### config.mk
export PLATFORM = ihp-sg13g2
export DESIGN_NAME = mult_mantissa_core_flat
export DESIGN_NICKNAME = d
export VERILOG_FILES = /design/src/rtl/fp_mult_pkg.sv /design/src/rtl/mult_mantissa_core_if.sv /design/src/rtl/fp32_unpack.sv /design/src/rtl/mult_mantissa_core.sv /design/src/flat_wrapper.sv
export SDC_FILE = /design/constraint.sdc
export NUM_CORES = 1
export LEC_CHECK = 0
export ABC_AREA = 1
export BUFFER_PORTS_ARGS = -buffer_cell sg13g2_buf_2
export CAP_MARGIN = 20
export CORE_MARGIN = 20
export CORE_UTILIZATION = 30
export DETAILED_ROUTE_END_ITERATION = 12
export SLEW_MARGIN = 10
export SYNTH_ARGS = -nofsm -noshare
export SYNTH_HDL_FRONTEND = slang
export SYNTH_SLANG_ARGS = --single-unit
### constraint.sdc
create_clock -name clk -period 4.4 [get_ports clk]
set_clock_uncertainty 0.2 [all_clocks]
set_input_delay 0.66 -clock clk [delete_from_list [all_inputs] [get_ports clk]]
set_output_delay 0.66 -clock clk [all_outputs]
set_load 0.05 [all_outputs]
### src/rtl/fp_mult_pkg.sv
// Shared constants and types for the FP32 mantissa multiplier.
package fp_mult_pkg;
  localparam int BIAS   = 127;
  localparam int EXP_W  = 8;
  localparam int MAN_W  = 24;
  localparam int PROD_W = 48;

  // FP32 field positions
  localparam int SIGN_BIT = 31;
  localparam int EXP_HI   = 30;
  localparam int EXP_LO   = 23;
  localparam int FRAC_HI  = 22;
  localparam int FRAC_LO  = 0;

  typedef enum logic [1:0] {
    IDLE = 2'd0,
    CALC = 2'd1,
    DONE = 2'd2
  } state_t;
endpackage

### src/rtl/mult_mantissa_core_if.sv
// Operand/result handshake bundle of the mantissa multiplier.
interface mult_mantissa_core_if;
  logic        in_valid;
  logic        in_ready;
  logic [31:0] in_a;
  logic [31:0] in_b;
  logic        out_valid;
  logic        out_ready;
  logic        out_s;
  logic [7:0]  out_e;
  logic [47:0] out_m;
  logic        out_zero;
  logic        out_ovf;
  logic        out_unf;

  modport master (
    output in_valid, in_a, in_b, out_ready,
    input  in_ready, out_valid, out_s, out_e, out_m, out_zero, out_ovf, out_unf
  );

  modport slave (
    input  in_valid, in_a, in_b, out_ready,
    output in_ready, out_valid, out_s, out_e, out_m, out_zero, out_ovf, out_unf
  );
endinterface

### src/rtl/fp32_unpack.sv
// Splits an FP32 word into sign, exponent and mantissa with hidden one;
// exponent field 0 (zero or denormal) is reported as zero.
module fp32_unpack
  import fp_mult_pkg::*;
(
  input  logic [31:0]      word,
  output logic             f_sign,
  output logic [EXP_W-1:0] f_exp,
  output logic [MAN_W-1:0] f_man,
  output logic             f_zero
);
  assign f_sign = word[SIGN_BIT];
  assign f_exp  = word[EXP_HI:EXP_LO];
  assign f_man  = {1'b1, word[FRAC_HI:FRAC_LO]};
  assign f_zero = (word[EXP_HI:EXP_LO] == '0);
endmodule

### src/rtl/mult_mantissa_core.sv
// Iterative radix-4 FP32 mantissa multiplier: one 2-bit digit of B per
// clock, MSB first, producing a 48-bit product plus pre-normalised exponent.
module mult_mantissa_core #(
  parameter int ITER = 12,
  parameter int BIAS = 127
) (
  input logic                 clk,
  input logic                 rst_n,
  mult_mantissa_core_if.slave bus
);
  import fp_mult_pkg::*;

  logic             a_sign, b_sign, a_zero, b_zero;
  logic [EXP_W-1:0] a_exp, b_exp;
  logic [MAN_W-1:0] a_man, b_man;

  fp32_unpack u_unpack_a (.word(bus.in_a), .f_sign(a_sign), .f_exp(a_exp), .f_man(a_man), .f_zero(a_zero));
  fp32_unpack u_unpack_b (.word(bus.in_b), .f_sign(b_sign), .f_exp(b_exp), .f_man(b_man), .f_zero(b_zero));

  state_t              state;
  logic [3:0]          iter_cnt;
  logic                sign_r;
  logic [MAN_W+1:0]    a1x_r, a3x_r;
  logic [MAN_W-1:0]    b_shift_r;
  logic [PROD_W-1:0]   acc_r;
  logic signed [9:0]   exp_sum_r;
  logic [MAN_W+1:0]    pp;
  logic [PROD_W-1:0]   acc_next;
  logic signed [9:0]   exp_fin;

  logic                out_s_r, out_zero_r, out_ovf_r, out_unf_r;
  logic [EXP_W-1:0]    out_e_r;
  logic [PROD_W-1:0]   out_m_r;

  // Bit 47 set means the product is in [2,4): shift right to put the leading one at bit 46.
  function automatic logic [PROD_W-1:0] adjust_mantissa(input logic [PROD_W-1:0] p);
    return p[PROD_W-1] ? (p >> 1) : p;
  endfunction

  function automatic logic signed [9:0] adjust_exponent(input logic signed [9:0] e,
                                                        input logic adj);
    return e + $signed({9'd0, adj});
  endfunction

  wire accept = bus.in_valid && (state == IDLE);

  // Partial product selection from the current top digit of B.
  always_comb begin
    pp = '0;
    case (b_shift_r[MAN_W-1:MAN_W-2])
      2'd0: pp = '0;
      2'd1: pp = a1x_r;
      2'd2: pp = {a1x_r[MAN_W:0], 1'b0};
      2'd3: pp = a3x_r;
      default: pp = '0;
    endcase
  end

  assign acc_next = {acc_r[PROD_W-3:0], 2'b00} + PROD_W'(pp);
  assign exp_fin  = adjust_exponent(exp_sum_r, acc_next[PROD_W-1]);

  // Operand latch at accept and shift-add accumulation during CALC.
  always_ff @(posedge clk) begin
    if (accept) begin
      sign_r    <= a_sign ^ b_sign;
      a1x_r     <= {2'b00, a_man};
      a3x_r     <= {2'b00, a_man} + {1'b0, a_man, 1'b0};
      b_shift_r <= b_man;
      acc_r     <= '0;
      exp_sum_r <= $signed({2'b00, a_exp}) + $signed({2'b00, b_exp}) - $signed(10'(BIAS));
    end else if (state == CALC) begin
      acc_r     <= acc_next;
      b_shift_r <= {b_shift_r[MAN_W-3:0], 2'b00};
    end
  end

  // Control FSM with registered result outputs.
  always_ff @(posedge clk or negedge rst_n) begin
    if (!rst_n) begin
      state      <= IDLE;
      iter_cnt   <= '0;
      out_s_r    <= 1'b0;
      out_e_r    <= '0;
      out_m_r    <= '0;
      out_zero_r <= 1'b0;
      out_ovf_r  <= 1'b0;
      out_unf_r  <= 1'b0;
    end else begin
      case (state)
        IDLE: begin
          if (bus.in_valid) begin
            iter_cnt <= '0;
            if (a_zero || b_zero) begin
              state      <= DONE;
              out_s_r    <= a_sign ^ b_sign;
              out_e_r    <= '0;
              out_m_r    <= '0;
              out_zero_r <= 1'b1;
              out_ovf_r  <= 1'b0;
              out_unf_r  <= 1'b0;
            end else begin
              state <= CALC;
            end
          end
        end
        CALC: begin
          if (iter_cnt == 4'(ITER - 1)) begin
            state      <= DONE;
            out_s_r    <= sign_r;
            out_m_r    <= adjust_mantissa(acc_next);
            out_e_r    <= exp_fin[EXP_W-1:0];
            out_zero_r <= 1'b0;
            out_ovf_r  <= (exp_fin >= 10'sd255);
            out_unf_r  <= (exp_fin <= 10'sd0);
          end else begin
            iter_cnt <= iter_cnt + 4'd1;
          end
        end
        DONE: begin
          if (bus.out_ready) state <= IDLE;
        end
        default: state <= IDLE;
      endcase
    end
  end

  assign bus.in_ready  = (state == IDLE);
  assign bus.out_valid = (state == DONE);
  assign bus.out_s     = out_s_r;
  assign bus.out_e     = out_e_r;
  assign bus.out_m     = out_m_r;
  assign bus.out_zero  = out_zero_r;
  assign bus.out_ovf   = out_ovf_r;
  assign bus.out_unf   = out_unf_r;
endmodule
### src/flat_wrapper.sv
// flat-port wrapper written by rule: the top's interface ports become plain ports
module mult_mantissa_core_flat import fp_mult_pkg::*;
#(
  parameter int ITER = 12,
  parameter int BIAS = 127
)
  (clk, rst_n, bus_in_valid, bus_in_a, bus_in_b, bus_out_ready, bus_in_ready, bus_out_valid, bus_out_s, bus_out_e, bus_out_m, bus_out_zero, bus_out_ovf, bus_out_unf);
  mult_mantissa_core_if bus_i ();
  input logic clk;
  input logic rst_n;
  input wire logic [$bits(bus_i.in_valid)-1:0] bus_in_valid;
  input wire logic [$bits(bus_i.in_a)-1:0] bus_in_a;
  input wire logic [$bits(bus_i.in_b)-1:0] bus_in_b;
  input wire logic [$bits(bus_i.out_ready)-1:0] bus_out_ready;
  output wire logic [$bits(bus_i.in_ready)-1:0] bus_in_ready;
  output wire logic [$bits(bus_i.out_valid)-1:0] bus_out_valid;
  output wire logic [$bits(bus_i.out_s)-1:0] bus_out_s;
  output wire logic [$bits(bus_i.out_e)-1:0] bus_out_e;
  output wire logic [$bits(bus_i.out_m)-1:0] bus_out_m;
  output wire logic [$bits(bus_i.out_zero)-1:0] bus_out_zero;
  output wire logic [$bits(bus_i.out_ovf)-1:0] bus_out_ovf;
  output wire logic [$bits(bus_i.out_unf)-1:0] bus_out_unf;
  assign bus_i.in_valid = bus_in_valid;
  assign bus_i.in_a = bus_in_a;
  assign bus_i.in_b = bus_in_b;
  assign bus_i.out_ready = bus_out_ready;
  assign bus_in_ready = bus_i.in_ready;
  assign bus_out_valid = bus_i.out_valid;
  assign bus_out_s = bus_i.out_s;
  assign bus_out_e = bus_i.out_e;
  assign bus_out_m = bus_i.out_m;
  assign bus_out_zero = bus_i.out_zero;
  assign bus_out_ovf = bus_i.out_ovf;
  assign bus_out_unf = bus_i.out_unf;
  mult_mantissa_core #(.ITER(ITER), .BIAS(BIAS)) u_core (.clk(clk), .rst_n(rst_n), .bus(bus_i));
endmodule
# [After elaboration in Yosys (flattened, before gate mapping)]
# Index checks and enable logic that the tools add are counted.
[word_totals] regBits=196 input_bits=68 word_cells=80 output_inout_bits=62
[classes] eq_ne=11 reduce_logical=11 order_cmp=2 n_addsub=6 n_mux=34 bitwise_logic=1
[ops] cell="48-bit two-way mux" n=3
[ops] cell="26-bit case mux with 4 select lines" n=1
[ops] cell="48-bit case mux with 2 select lines" n=1
[ops] cell="48-bit by 26-bit adder with 48-bit output" n=1
[ops] cell="47-bit two-way mux" n=1
[ops] cell="23-bit two-way mux" n=2
[ops] cell="24-bit by 25-bit adder with 26-bit output" n=1
[ops] cell="8-bit two-way mux" n=3
[ops] cell="8-bit zero test" n=2
[ops] cell="8-bit case mux with 2 select lines" n=1
[ops] cell="10-bit by 2-bit adder with 10-bit output" n=1
[ops] cell="10-bit by 9-bit >= comparator with 1-bit output (second input constant)" n=1
[ops] cell="10-bit by 1-bit less-or-equal comparator with 1-bit output (second input constant)" n=1
[ops] cell="1-bit two-way mux" n=10
[ops] cell="10-bit by 8-bit subtractor with 10-bit output (second input constant)" n=1
[ops] cell="8-bit by 8-bit adder with 9-bit output" n=1
[ops] cell="2-bit two-way mux" n=4
[ops] cell="4-bit two-way mux" n=2
[ops] cell="2-bit inequality test (second input constant)" n=4
[ops] cell="1-bit case mux with 2 select lines" n=4
[ops] cell="4-bit case mux with 2 select lines" n=1
[ops] cell="2-bit == test (second input constant)" n=3
[ops] cell="2-bit case mux with 3 select lines" n=1
[ops] cell="3-bit AND reduction" n=2
[ops] cell="10 further kinds" n=13

# [Logic depth before layout (Yosys ltp)]
# Gate-level depths: netlist of run 1.
[logic_depth] depth_word=7 ltp_mapped=42 depth_no_buf=39

# [By module]
# Synthesis of run 1 repeated with hierarchy kept, for this count alone.
[unflattened] hier_cells=1472 hier_area_um2=20666.8
[by_module_without_submodules] module="mult_mantissa_core" seq_area_each_um2=9552.8 n_inst=1 area_each_um2=20028.2 cells_each=1390
[by_module_without_submodules] module="fp32_unpack" seq_area_each_um2=0.0 n_inst=2 area_each_um2=319.3 cells_each=41

# [Worst setup path after synthesis of run 1]
# OpenSTA, ideal clock, no wires.
[synth_path] path_type="reg2reg" startpoint="register u_core.b_shift_r[23]" endpoint="register u_core.out_unf_r, in the netlist u_core.bus.out_unf" n_path_buf=3 setup_ns=0.120 slack_ns=1.119 synth_period_minus_slack_ns=3.281 required_time_ns=4.080 t_arrival_ns=2.961 path_stages_with_launch=38 cell_sequence="dfrbpq_1 -> buf_8 -> inv_4 -> nor2_2 -> buf_8 -> nand2_2 -> nand3_1 -> nand2_2 -> o21ai_1 -> nand2_2 -> nand3_1 -> nand3_1 -> nand3_1 -> nand3_1 -> nand2_2 -> nand2_2 -> nand2_2 -> nand2_2 -> [... 2 more ...] -> nand2_2 -> nand2_2 -> nand2_2 -> nand2_2 -> nand2_2 -> nand3_1 -> nor2b_2 -> buf_8 -> nand3_1 -> nand2_2 -> nand4_1 -> nor3_2 -> nand4_1 -> nor2_1 -> xnor2_1 -> nand2_1 -> nand2_1 -> nand2_1"
[synth_between] elab_chain_len=7 elab_cells_between_ends=10 cone_classes="2 x add/sub; 1 x order compare; 3 x eq/ne; 3 x mux; 1 x reduce/logical"
[synth_rtl] item="from (decl)" line_no="mult_mantissa_core.sv:24" text="logic [MAN_W-1:0] b_shift_r;"
[synth_rtl] item="from (signal assigned)" line_no="mult_mantissa_core.sv:68" text="b_shift_r <= b_man;"
[synth_rtl] item="from (signal assigned)" line_no="mult_mantissa_core.sv:73" text="b_shift_r <= {b_shift_r[MAN_W-3:0], 2'b00};"
[synth_rtl] item="2-bit == test (tied with other cells)" line_no="mult_mantissa_core.sv:50" text="case (b_shift_r[MAN_W-1:MAN_W-2])"
[synth_rtl] item="26-bit case mux with 4 select lines (*)" line_no="mult_mantissa_core.sv:50"
[synth_rtl] item="48-bit by 26-bit adder with 48-bit output (*)" line_no="mult_mantissa_core.sv:59" text="assign acc_next = {acc_r[PROD_W-3:0], 2'b00} + PROD_W'(pp);"
[synth_rtl] item="10-bit by 2-bit adder with 10-bit output (*)" line_no="mult_mantissa_core.sv:42" text="return e + $signed({9'd0, adj});"
[synth_rtl] item="10-bit by 1-bit less-or-equal comparator with 1-bit output (*)" line_no="mult_mantissa_core.sv:114" text="out_unf_r <= (exp_fin <= 10'sd0);"
[synth_rtl] item="1-bit two-way mux (*)" line_no="mult_mantissa_core.sv:107" text="if (iter_cnt == 4'(ITER - 1)) begin"
[synth_rtl] item="1-bit case mux with 2 select lines (*)" line_no="mult_mantissa_core.sv:89" text="case (state)"
[synth_rtl] item="to (signal assigned)" line_no="mult_mantissa_core.sv:114"
[synth_rtl] item="to (decl)" line_no="mult_mantissa_core.sv:31" text="logic out_s_r, out_zero_r, out_ovf_r, out_unf_r;"
# Every way passes the cells marked *; elsewhere a longest branch is shown, timed or not. The select of a mux whose other input is x is not followed.
# A chain may end at the register's enable or synchronous reset.

# [Worst setup path after layout of run 1]
[layout_path] startpoint="register u_core.b_shift_r[22]" endpoint="register u_core.out_unf_r, in the netlist u_core.bus.out_unf"
# The elaborated chain is that of the path after synthesis.

==> reports/metrics.yaml, run 1 <==
cts:
  ctsHoldBuffers: 0
  cts_resized: 0
  clk_pin_slew_ps: 30
  clock_sinks: 194
  clk_root_buffer_cell: "buf_8"
  cts_buffer_depth: 3
  clock_latency_ps: 380
  htreeDepth: 5
  cts_buffers: 49
  cts_tree: "done"
  postCtsSetupBuffers: 0
timing:
  grt_setup_unrepaired: "false"
  holdWs_ps: 88.53
  worst_slew_pin_slew_ps: 356.4
  drv_slew: 0
  hold_viol: 0
  period_needed_ps: 3970
  setup_viol: 0
  slew-limit-headroom_pct: 85.78
  fin_crit_sh_pct: 90.22
  drv_fanout: 1
  tns_ps: 0
  fmaxAchievable_mhz: 251.9
detailed_routing:
  drtAntennaViolNets: 0
  drt-pass1-iter-count: 4
  route.detailed.drc: 0
  num_vias: 9619
  vias_per_cell: 5.538
  initialDrtViolationCount: 445
  wl_per_cell_um: 24.18
  drt-total-wl_um: 42010
cells_and_area:
  area_delta_synth_final_pct: 17.96
  n_antenna_cell: 0
  fillCellCount: 4232
  stdcell_area_mm2: 0.02380
  fin_nets: 1805
  drive_above_1_share_pct: 11.46
power:
  finalPower_mw: 8.280
  vdd_drop_max_v: 0.01979
  power.leakage_nw: 2720
  power_density_mw_per_mm2: 347.9
critical_path:
  end_kind: "flop"
  slowest_delay_ps: 230
  cp-start-kind: "flop"
  crit_path_frequent_cell: "nand2_2"
  cp.required_ps: 4460
  criticalPathCategory: "flop to flop"
  arrival_ps: 4030
  worstPathMaxFanout: 8
  slowest_stage: "nand4_1"
synth:
  syn_inst: 1418
  avgSynthCellArea_um2: 14.23
  ys_seq_area_share_pct: 47.11
  syn_area_mm2: 0.02018
  ys_ff_latch: 194
  ys_warn_count: 1
  ys.flop_type: "dfrbpq_1"
  yosysUniqueCellTypes: 31
floorplanning:
  dieWidth_um: 299.3
  io_pins: 130
  coreArea_mm2: 0.06552
  dieArea_mm2: 0.08960
  rows: 67
  start_util_pct: 30.79
  tapCellCount: 0
  die_height_um: 299.3
status:
  violations: "fanout limit"
  outcome: "finished, violations left"
placed_design:
  io_buffers: 128
  gp_congestion: 0.5308
  dp.final_hpwl_um: 34240
  placed_area_mm2: 0.02228
grt:
  grt.overflow.total: 0
  grt_use_total_pct: 6.130
  antenna_found_initial: 0
  grt_pass1_wl_um: 64500
  grt_max_degree: 17
  grt_pass1_vias: 10025
min_path:
  hp-class: "flop to flop"
job:
  max-cap-violations: 0
-- layout by cell type, fill, tap and decap left out, drive strengths merged --
cell,instances
and3,7
nor2,119
buf,262
inv,190
tielo,1
tiehi,129
nand4,7
xor2,35
a21oi,98
mux2,12
a221oi,15
nor4,8
and2,17
dfrbpq,194
nand2,236
nor3,14
nand2b,20
o21ai,205
nor2b,26
a21o,18
nand3,38
xnor2,61
a22oi,25
-- worst max-delay path, delay by kind of cell (launching register included) --
kind                   cells  cell delay, ps
AND/OR/NAND/NOR           27            2720
flip-flops                 1             180
AO/OA/AOI/OAI              1             210
XOR/XNOR                   1             140
buffers and inverters      3             410
-- report_power, final --
part	switching, mW	internal, mW
sequential	0.302	3.41
clock	0.547	1.08
combinational	1.96	0.975
total	2.81	5.47
-- worst paths after layout --
path,start,to,slack (ps),cells past startpoint
min in group asynchronous,rst_n,u_core.bus.out_m[33],320,1
max in group asynchronous,rst_n,u_core.state[0],2690,5
max,u_core.b_shift_r[22],u_core.bus.out_unf,430,32
min,u_core.bus.out_e[2],u_core.bus.out_e[2],90,2
min reg2reg,u_core.bus.out_e[2],u_core.bus.out_e[2],90,2
max reg2reg,u_core.b_shift_r[22],u_core.bus.out_unf,430,32
-- synthesized netlist by cell type (all sizes together) (7+ instances only) --
cell type	instances	area, µm²
a21o	18	228.6
nor3	14	134.3
nand2b	20	181.4
a22oi	25	271.2
nor2b	26	243.1
inv	188	1036
nand3	38	344.7
and2	17	154.2
a21oi	98	889.1
nand4	7	76.20
a221oi	15	217.7
o21ai	205	1860
dfrbpq	194	9504
mux2	12	217.7
xor2	35	508.0
nor4	8	87.09
buf	73	598.8
nand2	236	1767
xnor2	61	885.4
and3	7	88.91
nor2	119	867.3
-- logic make-up after synthesis --
family | Yosys count | synth area share [%]
DFF | 194 | 47.11
AOI/OAI and AO/OA | 361 | 17.18
buffers and inverters | 261 | 8.103
and+or+nand+nor | 492 | 19.55
muxes | 12 | 1.079
other | 2 | 0.07195
xor gates and xnor gates | 96 | 6.907
-- sequential cells by signal, indices dropped and copies added (netlist names) --
register / count
u_core.bus.out_unf: 1
u_core.bus.out_ovf: 1
u_core.bus.out_zero: 1
u_core.a1x_r: 22
u_core.sign_r: 1
u_core.exp_sum_r: 10
u_core.iter_cnt: 4
u_core.bus.out_m: 47
u_core.a3x_r: 26
u_core.bus.out_e: 8
u_core.acc_r: 46
u_core.state: 2
u_core.bus.out_s: 1
u_core.b_shift_r: 24
-- metrics by stage --
stage	util, %	worst slack (ps)	instances
floorplan	-	1119	1546
global placement	34.01	681.1	1686
detailed placement	34.01	473.2	1686
CTS	36.32	478.5	1737
global route	36.32	83.36	1737
finish	36.32	430.2	1737
-- cell type report --
type,count,area [µm²],share of cell area [%]
clock buffer,49,1504,6.320
clock inverter,2,10.89,0.04574
timing repair buffer,213,1778,7.471
inverter,188,1036,4.353
tie,130,943.5,3.964
sequential,194,9504,39.93
multi-input combinational,961,9023,37.91
-- metal layers --
metal / vias to the layer above / GRT usage (%) / wire [µm]
Metal2: 4249 / 13.37 / 20110
Metal3: 117 / 11.25 / 21150
Metal4: 0 / 0.06711 / 745
Metal5: - / 0 / 0
Metal1: 5253 / - / -
Note: power is estimated with default switching activity, not from simulation.
==> inputs of run 2 (changes only) <==
PLACE_DENSITY_LB_ADDON = 0.08   (was not set)
==> reports/metrics.yaml, run 2 (synthesis gave the netlist of run 1 again) <==
status:
  outcome: "finished, violations left"
  violations: "fanout limit"
detailed_routing:
  vias_per_cell: 5.467  # -1.3%
  initialDrtViolationCount: 362  # -19%
  route.detailed.drc: 0  # unchanged
  drtAntennaViolNets: 0  # unchanged
  drt-pass1-iter-count: 4  # unchanged
  routed-wl-metal4_um: 372  # -50%
  wl_per_cell_um: 25.16  # +4.0%
  num_vias: 9512  # -1.1%
  drt-total-wl_um: 43780  # +4.2%
  dr_wl_metal3_um: 22650  # +7.1%
  metal2_length_um: 20750  # +3.2%
floorplanning:
  start_util_pct: 30.79  # unchanged
  dieWidth_um: 299.3  # unchanged
  io_pins: 130  # unchanged
  tapCellCount: 0  # unchanged
  coreArea_mm2: 0.06552  # unchanged
  dieArea_mm2: 0.08960  # unchanged
  rows: 67  # unchanged
  die_height_um: 299.3  # unchanged
cells_and_area:
  stdcell_area_mm2: 0.02382  # +0.11%
  largest_reg_flops: 47  # unchanged
  layout_commonest_cell: "nand2_1"
  n_antenna_cell: 0  # unchanged
  drive_above_1_share_pct: 11.49  # +0.038 points
  final_cell_mix: "nand2_1 (221), o21ai_1 (205), dfrbpq_1 (194), inv_1 (187), tiehi (129)"
  fin_nets: 1808  # +0.17%
  fillCellCount: 4319  # +2.1%
  area_delta_synth_final_pct: 18.08
  final_util_pct: 36.36  # +0.039 points
timing:
  grt_setup_unrepaired: "false"
  holdWs_ps: 91.87  # +3.333 ps
  slew-limit-headroom_pct: 85.62  # -0.17 points
  hold_viol: 0  # unchanged
  fin_crit_sh_pct: 87.65  # -2.6 points
  tns_ps: 0  # unchanged
  drv_fanout: 1  # unchanged
  drv_slew: 0  # unchanged
  period_needed_ps: 3856  # -113.4 ps
  fmaxAchievable_mhz: 259.3  # +2.9%
  setup_viol: 0  # unchanged
  worst_slew_pin_slew_ps: 360.7  # +4.231 ps
power:
  power.leakage_nw: 2705  # -0.54%
  vdd_drop_max_v: 0.008864  # -55%
  power_density_mw_per_mm2: 347.6  # about the same
cts:
  cts_buffer_depth: 3  # unchanged
  clk_pin_slew_ps: 30  # about the same
  cts_tree: "done"
  clk_root_buffer_cell: "buf_8"
  clock_sinks: 194  # unchanged
  clock_latency_ps: 380  # about the same
  htreeDepth: 5  # unchanged
  cts_buffers: 49  # unchanged
grt:
  grt_max_degree: 17  # unchanged
  grt_use_total_pct: 6.482  # +0.35 points
  grt_pass1_vias: 10192  # +1.7%
  grt_pass1_wl_um: 67430  # +4.5%
  antenna_found_initial: 0  # unchanged
  grt.overflow.total: 0  # unchanged
critical_path:
  slowest_stage: "dfrbpq_1"
  arrival_ps: 3920  # -110 ps
  cp-start-kind: "flop"
  reg2reg_from: "u_core.b_shift_r[22]"
  slowest_delay_ps: 220  # about the same
  cp-startpoint: "u_core.b_shift_r[22]"
  end_kind: "flop"
  worstPathMaxFanout: 7  # -1
  criticalPathCategory: "flop to flop"
  crit_path_frequent_cell: "nand2_2"
  cp.required_ps: 4470  # about the same
placed_design:
  dp.final_hpwl_um: 35440  # +3.5%
  gp_congestion: 0.5108  # -3.8%
  io_buffers: 128  # unchanged
  placed_area_mm2: 0.02231  # about the same
min_path:
  hp-start: "u_core.bus.out_m[35]"
  hp-class: "flop to flop"
job:
  max-cap-violations: 0  # unchanged
[run 2: report_power, final]
group          switching (mW)  internal [mW]
clock network           0.551           1.08
logic                    1.95          0.978
registers               0.302           3.41
total                    2.80           5.47
[run 2: metal layers]
metal / global-route usage (%) / vias up / share of wire (%)
Metal5: 0 / - / 0
Metal4: 0 / 0 / 0.85
Metal3: 12.18 / 48 / 52
Metal2: 13.85 / 4206 / 47
Metal1: - / 5258 / -
[run 2: worst paths after layout]
| path | end | slack (ps) | depth (start not counted) |
|---|---|---|---|
| max | u_core.bus.out_unf | 540 | 34 |
| min | u_core.bus.out_m[35] | 90 | 2 |
| max reg2reg | u_core.bus.out_unf | 540 | 34 |
| min reg2reg | u_core.bus.out_m[35] | 90 | 2 |
| max in group asynchronous | u_core.bus.out_m[22] | 2850 | 4 |
| min in group asynchronous | u_core.bus.out_m[36] | 350 | 1 |
[run 2: what timing repair did]
item	CTS	global route
gates resized for setup	0	1
setup buffers	0	0
hold buffers	0	0
setup endpoints to repair	0	3
[run 2: worst max-delay path: cells and delay by family, from the launching register on]
family	cells	cell delay [ps]
compound gates	1	150
xor+xnor	1	120
buf+inv	1	120
flops	1	220
simple gates	31	2920
[run 2: metrics by stage]
| stage | power [mW] | setup WS, ps | instances |
|---|---|---|---|
| 4_1_cts | 8.413 | 466.1 | 1740 |
| 6_report | 8.280 | 543.6 | 1740 |
| 3_5_place_dp | 6.745 | 465.0 | 1689 |
| 5_1_grt | 8.881 | 26.70 | 1740 |
| 3_3_place_gp | 6.744 | 559.6 | 1689 |
| 2_1_floorplan | 5.790 | 1119 | 1546 |
[run 2: layout make-up]
class,count,area [µm²],share of cell area (%)
inverter,188,1036,4.348
sequential,194,9504,39.89
tie,130,943.5,3.960
timing repair buffer,216,1800,7.555
clock buffer,49,1504,6.313
clock inverter,2,10.89,0.04569
multi-input combinational,961,9027,37.89
==> inputs of run 3 (changes only) <==
PLACE_DENSITY_LB_ADDON = 0.05   (was 0.08)
==> reports/metrics.yaml, run 3 (synthesis gave the netlist of run 1 again) <==
status:
  outcome: "finished, violations left"
  violations: "fanout limit"
timing:
  drv_slew: 0  # unchanged
  tns_ps: 0  # unchanged
  setup_viol: 0  # unchanged
  slew-limit-headroom_pct: 85.94  # +0.33 points
  worst_slew_pin_slew_ps: 352.5  # -8.185 ps
  period_needed_ps: 3919  # +62.98 ps
  hold_viol: 0  # unchanged
  fin_crit_sh_pct: 89.08  # +1.4 points
  drv_fanout: 1  # unchanged
  fmaxAchievable_mhz: 255.1  # -1.6%
  grt_setup_unrepaired: "false"
floorplanning:
  dieWidth_um: 299.3  # unchanged
  tapCellCount: 0  # unchanged
  die_height_um: 299.3  # unchanged
  coreArea_mm2: 0.06552  # unchanged
  io_pins: 130  # unchanged
  dieArea_mm2: 0.08960  # unchanged
  rows: 67  # unchanged
  start_util_pct: 30.79  # unchanged
detailed_routing:
  initialDrtViolationCount: 264  # -27%
  drt-total-wl_um: 43910  # +0.29%
  route.detailed.drc: 0  # unchanged
  routed-wl-metal4_um: 254  # -32%
  num_vias: 9503  # -0.095%
  dr_wl_metal3_um: 22280  # -1.6%
  vias_per_cell: 5.465  # about the same
  wl_per_cell_um: 25.25  # +0.35%
  metal2_length_um: 21370  # +3.0%
  drtAntennaViolNets: 0  # unchanged
  drt-pass1-iter-count: 4  # unchanged
critical_path:
  cp.required_ps: 4460  # about the same
  worstPathMaxFanout: 8  # +1
  end_kind: "flop"
  crit_path_frequent_cell: "nand2_2"
  criticalPathCategory: "flop to flop"
  critPathTopFamily: "simple AND/OR/NAND/NOR gates"
  slowest_delay_ps: 270  # +50 ps
  slowest_stage: "dfrbpq_1"
  cp-start-kind: "flop"
  path_depth: 35  # +2.9%
  arrival_ps: 3980  # +60 ps
  worst_r2r_path_depth: 35  # +2.9%
  r2r_slack_ps: 480  # -60 ps
  crit_buf_inv: 1  # unchanged
grt:
  antenna_found_initial: 0  # unchanged
  grt_max_degree: 17  # unchanged
  grt_pass1_vias: 10251  # +0.58%
  grt.overflow.total: 0  # unchanged
  grt_use_total_pct: 6.505  # +0.022 points
  grt_pass1_wl_um: 67510  # +0.12%
placed_design:
  io_buffers: 128  # unchanged
  dp_cells: 1688  # -0.059%
  dp.final_hpwl_um: 35440  # about the same
  gp_congestion: 0.5115  # +0.14%
  placed_area_mm2: 0.02230  # about the same
cts:
  postCtsSetupBuffers: 0  # unchanged
  clk_pin_slew_ps: 30  # about the same
  ctsHoldBuffers: 0  # unchanged
  cts_tree: "done"
  clk_root_buffer_cell: "buf_8"
  cts_buffer_depth: 3  # unchanged
  htreeDepth: 5  # unchanged
  cts_buffers: 49  # unchanged
  clock_latency_ps: 380  # about the same
  clock_sinks: 194  # unchanged
  cts_resized: 0  # unchanged
cells_and_area:
  register_area_mm2: 0.009504  # unchanged
  largest_reg_flops: 47  # unchanged
  fin_nets: 1807  # -0.055%
  fillCellCount: 4369  # +1.2%
  multi_input_area_mm2: 0.009023  # about the same
  drive_above_1_share_pct: 11.44  # -0.051 points
  layout_commonest_cell: "nand2_1"
  n_antenna_cell: 0  # unchanged
  stdcell_area_mm2: 0.02381  # about the same
  finalNonFillerCells: 1739  # -0.057%
  final_util_pct: 36.34  # about the same
  area_delta_synth_final_pct: 18.03  # about the same
  final_cell_mix: "nand2_1 (221), o21ai_1 (205), dfrbpq_1 (194), inv_1 (187), tiehi (129)"
power:
  internal_power_mw: 5.475  # about the same
  clockPowerShare_pct: 19.8  # about the same
  p_sw_mw: 2.802  # about the same
  power.leakage_nw: 2692  # -0.49%
  finalPower_mw: 8.280  # about the same
  p_comb_share_pct: 35.2  # -0.2 points
  vdd_drop_max_v: 0.006130  # -31%
  swShare_pct: 33.85  # about the same
  p_seq_share_pct: 44.9  # about the same
  power_density_mw_per_mm2: 347.7  # about the same
min_path:
  hold_depth: 2  # unchanged
  hp-class: "flop to flop"
job:
  max-cap-violations: 0  # unchanged
==> run 3: area by class of cell <==
class	instances	share of cell area [%]
sequential	194	39.91
multi-input combinational	961	37.89
timing repair buffer	215	7.528
clock buffer	49	6.316
inverter	188	4.350
tie	130	3.962
clock inverter	2	0.04571
==> run 3: routing by layer <==
metal	global-route usage (%)	share of wire [%]	vias up
Metal1	-	-	5253
Metal2	13.84	49	4195
Metal3	12.27	51	55
Metal4	0	0.58	0
Metal5	0	0	-
==> run 3: through the flow <==
| stage | hold slack (ps) | setup slack (ps) |
|---|---|---|
| after floorplan | 66.60 | 1119 |
| after global placement | 79.58 | 590.3 |
| after detailed placement | 84.20 | 503.7 |
| after CTS | 93.65 | 491.2 |
| after global routing | 110.2 | 13.23 |
| final | 89.53 | 480.6 |
==> run 3: final timing paths <==
| check | to | startpoint |
|---|---|---|
| min in group asynchronous | u_core.bus.out_m[46] | rst_n |
| hold / removal | u_core.acc_r[13] | u_core.acc_r[13] |
| setup / recovery | u_core.bus.out_unf | u_core.b_shift_r[23] |
| hold reg to reg | u_core.acc_r[13] | u_core.acc_r[13] |
| setup reg to reg | u_core.bus.out_unf | u_core.b_shift_r[23] |
| max in group asynchronous | u_core.bus.out_m[12] | rst_n |
==> run 3: tightest hold or removal path: cells and delay by family (launching register included) <==
family / cells / cell delay [ps]
DFF: 1 / 180
and+or+nand+nor: 1 / 40
AOI/OAI and AO/OA: 1 / 40
==> run 3: power by group through the flow <==
stage | sequential [mW] | combinational (mW) | clock [mW]
final | 3.72 | 2.92 | 1.64
after global routing | 3.79 | 3.34 | 1.75
after CTS | 3.74 | 3.00 | 1.68
after detailed placement | 3.76 | 2.98 | 0
after global placement | 3.76 | 2.97 | 0
after floorplan | 3.84 | 1.94 | 0
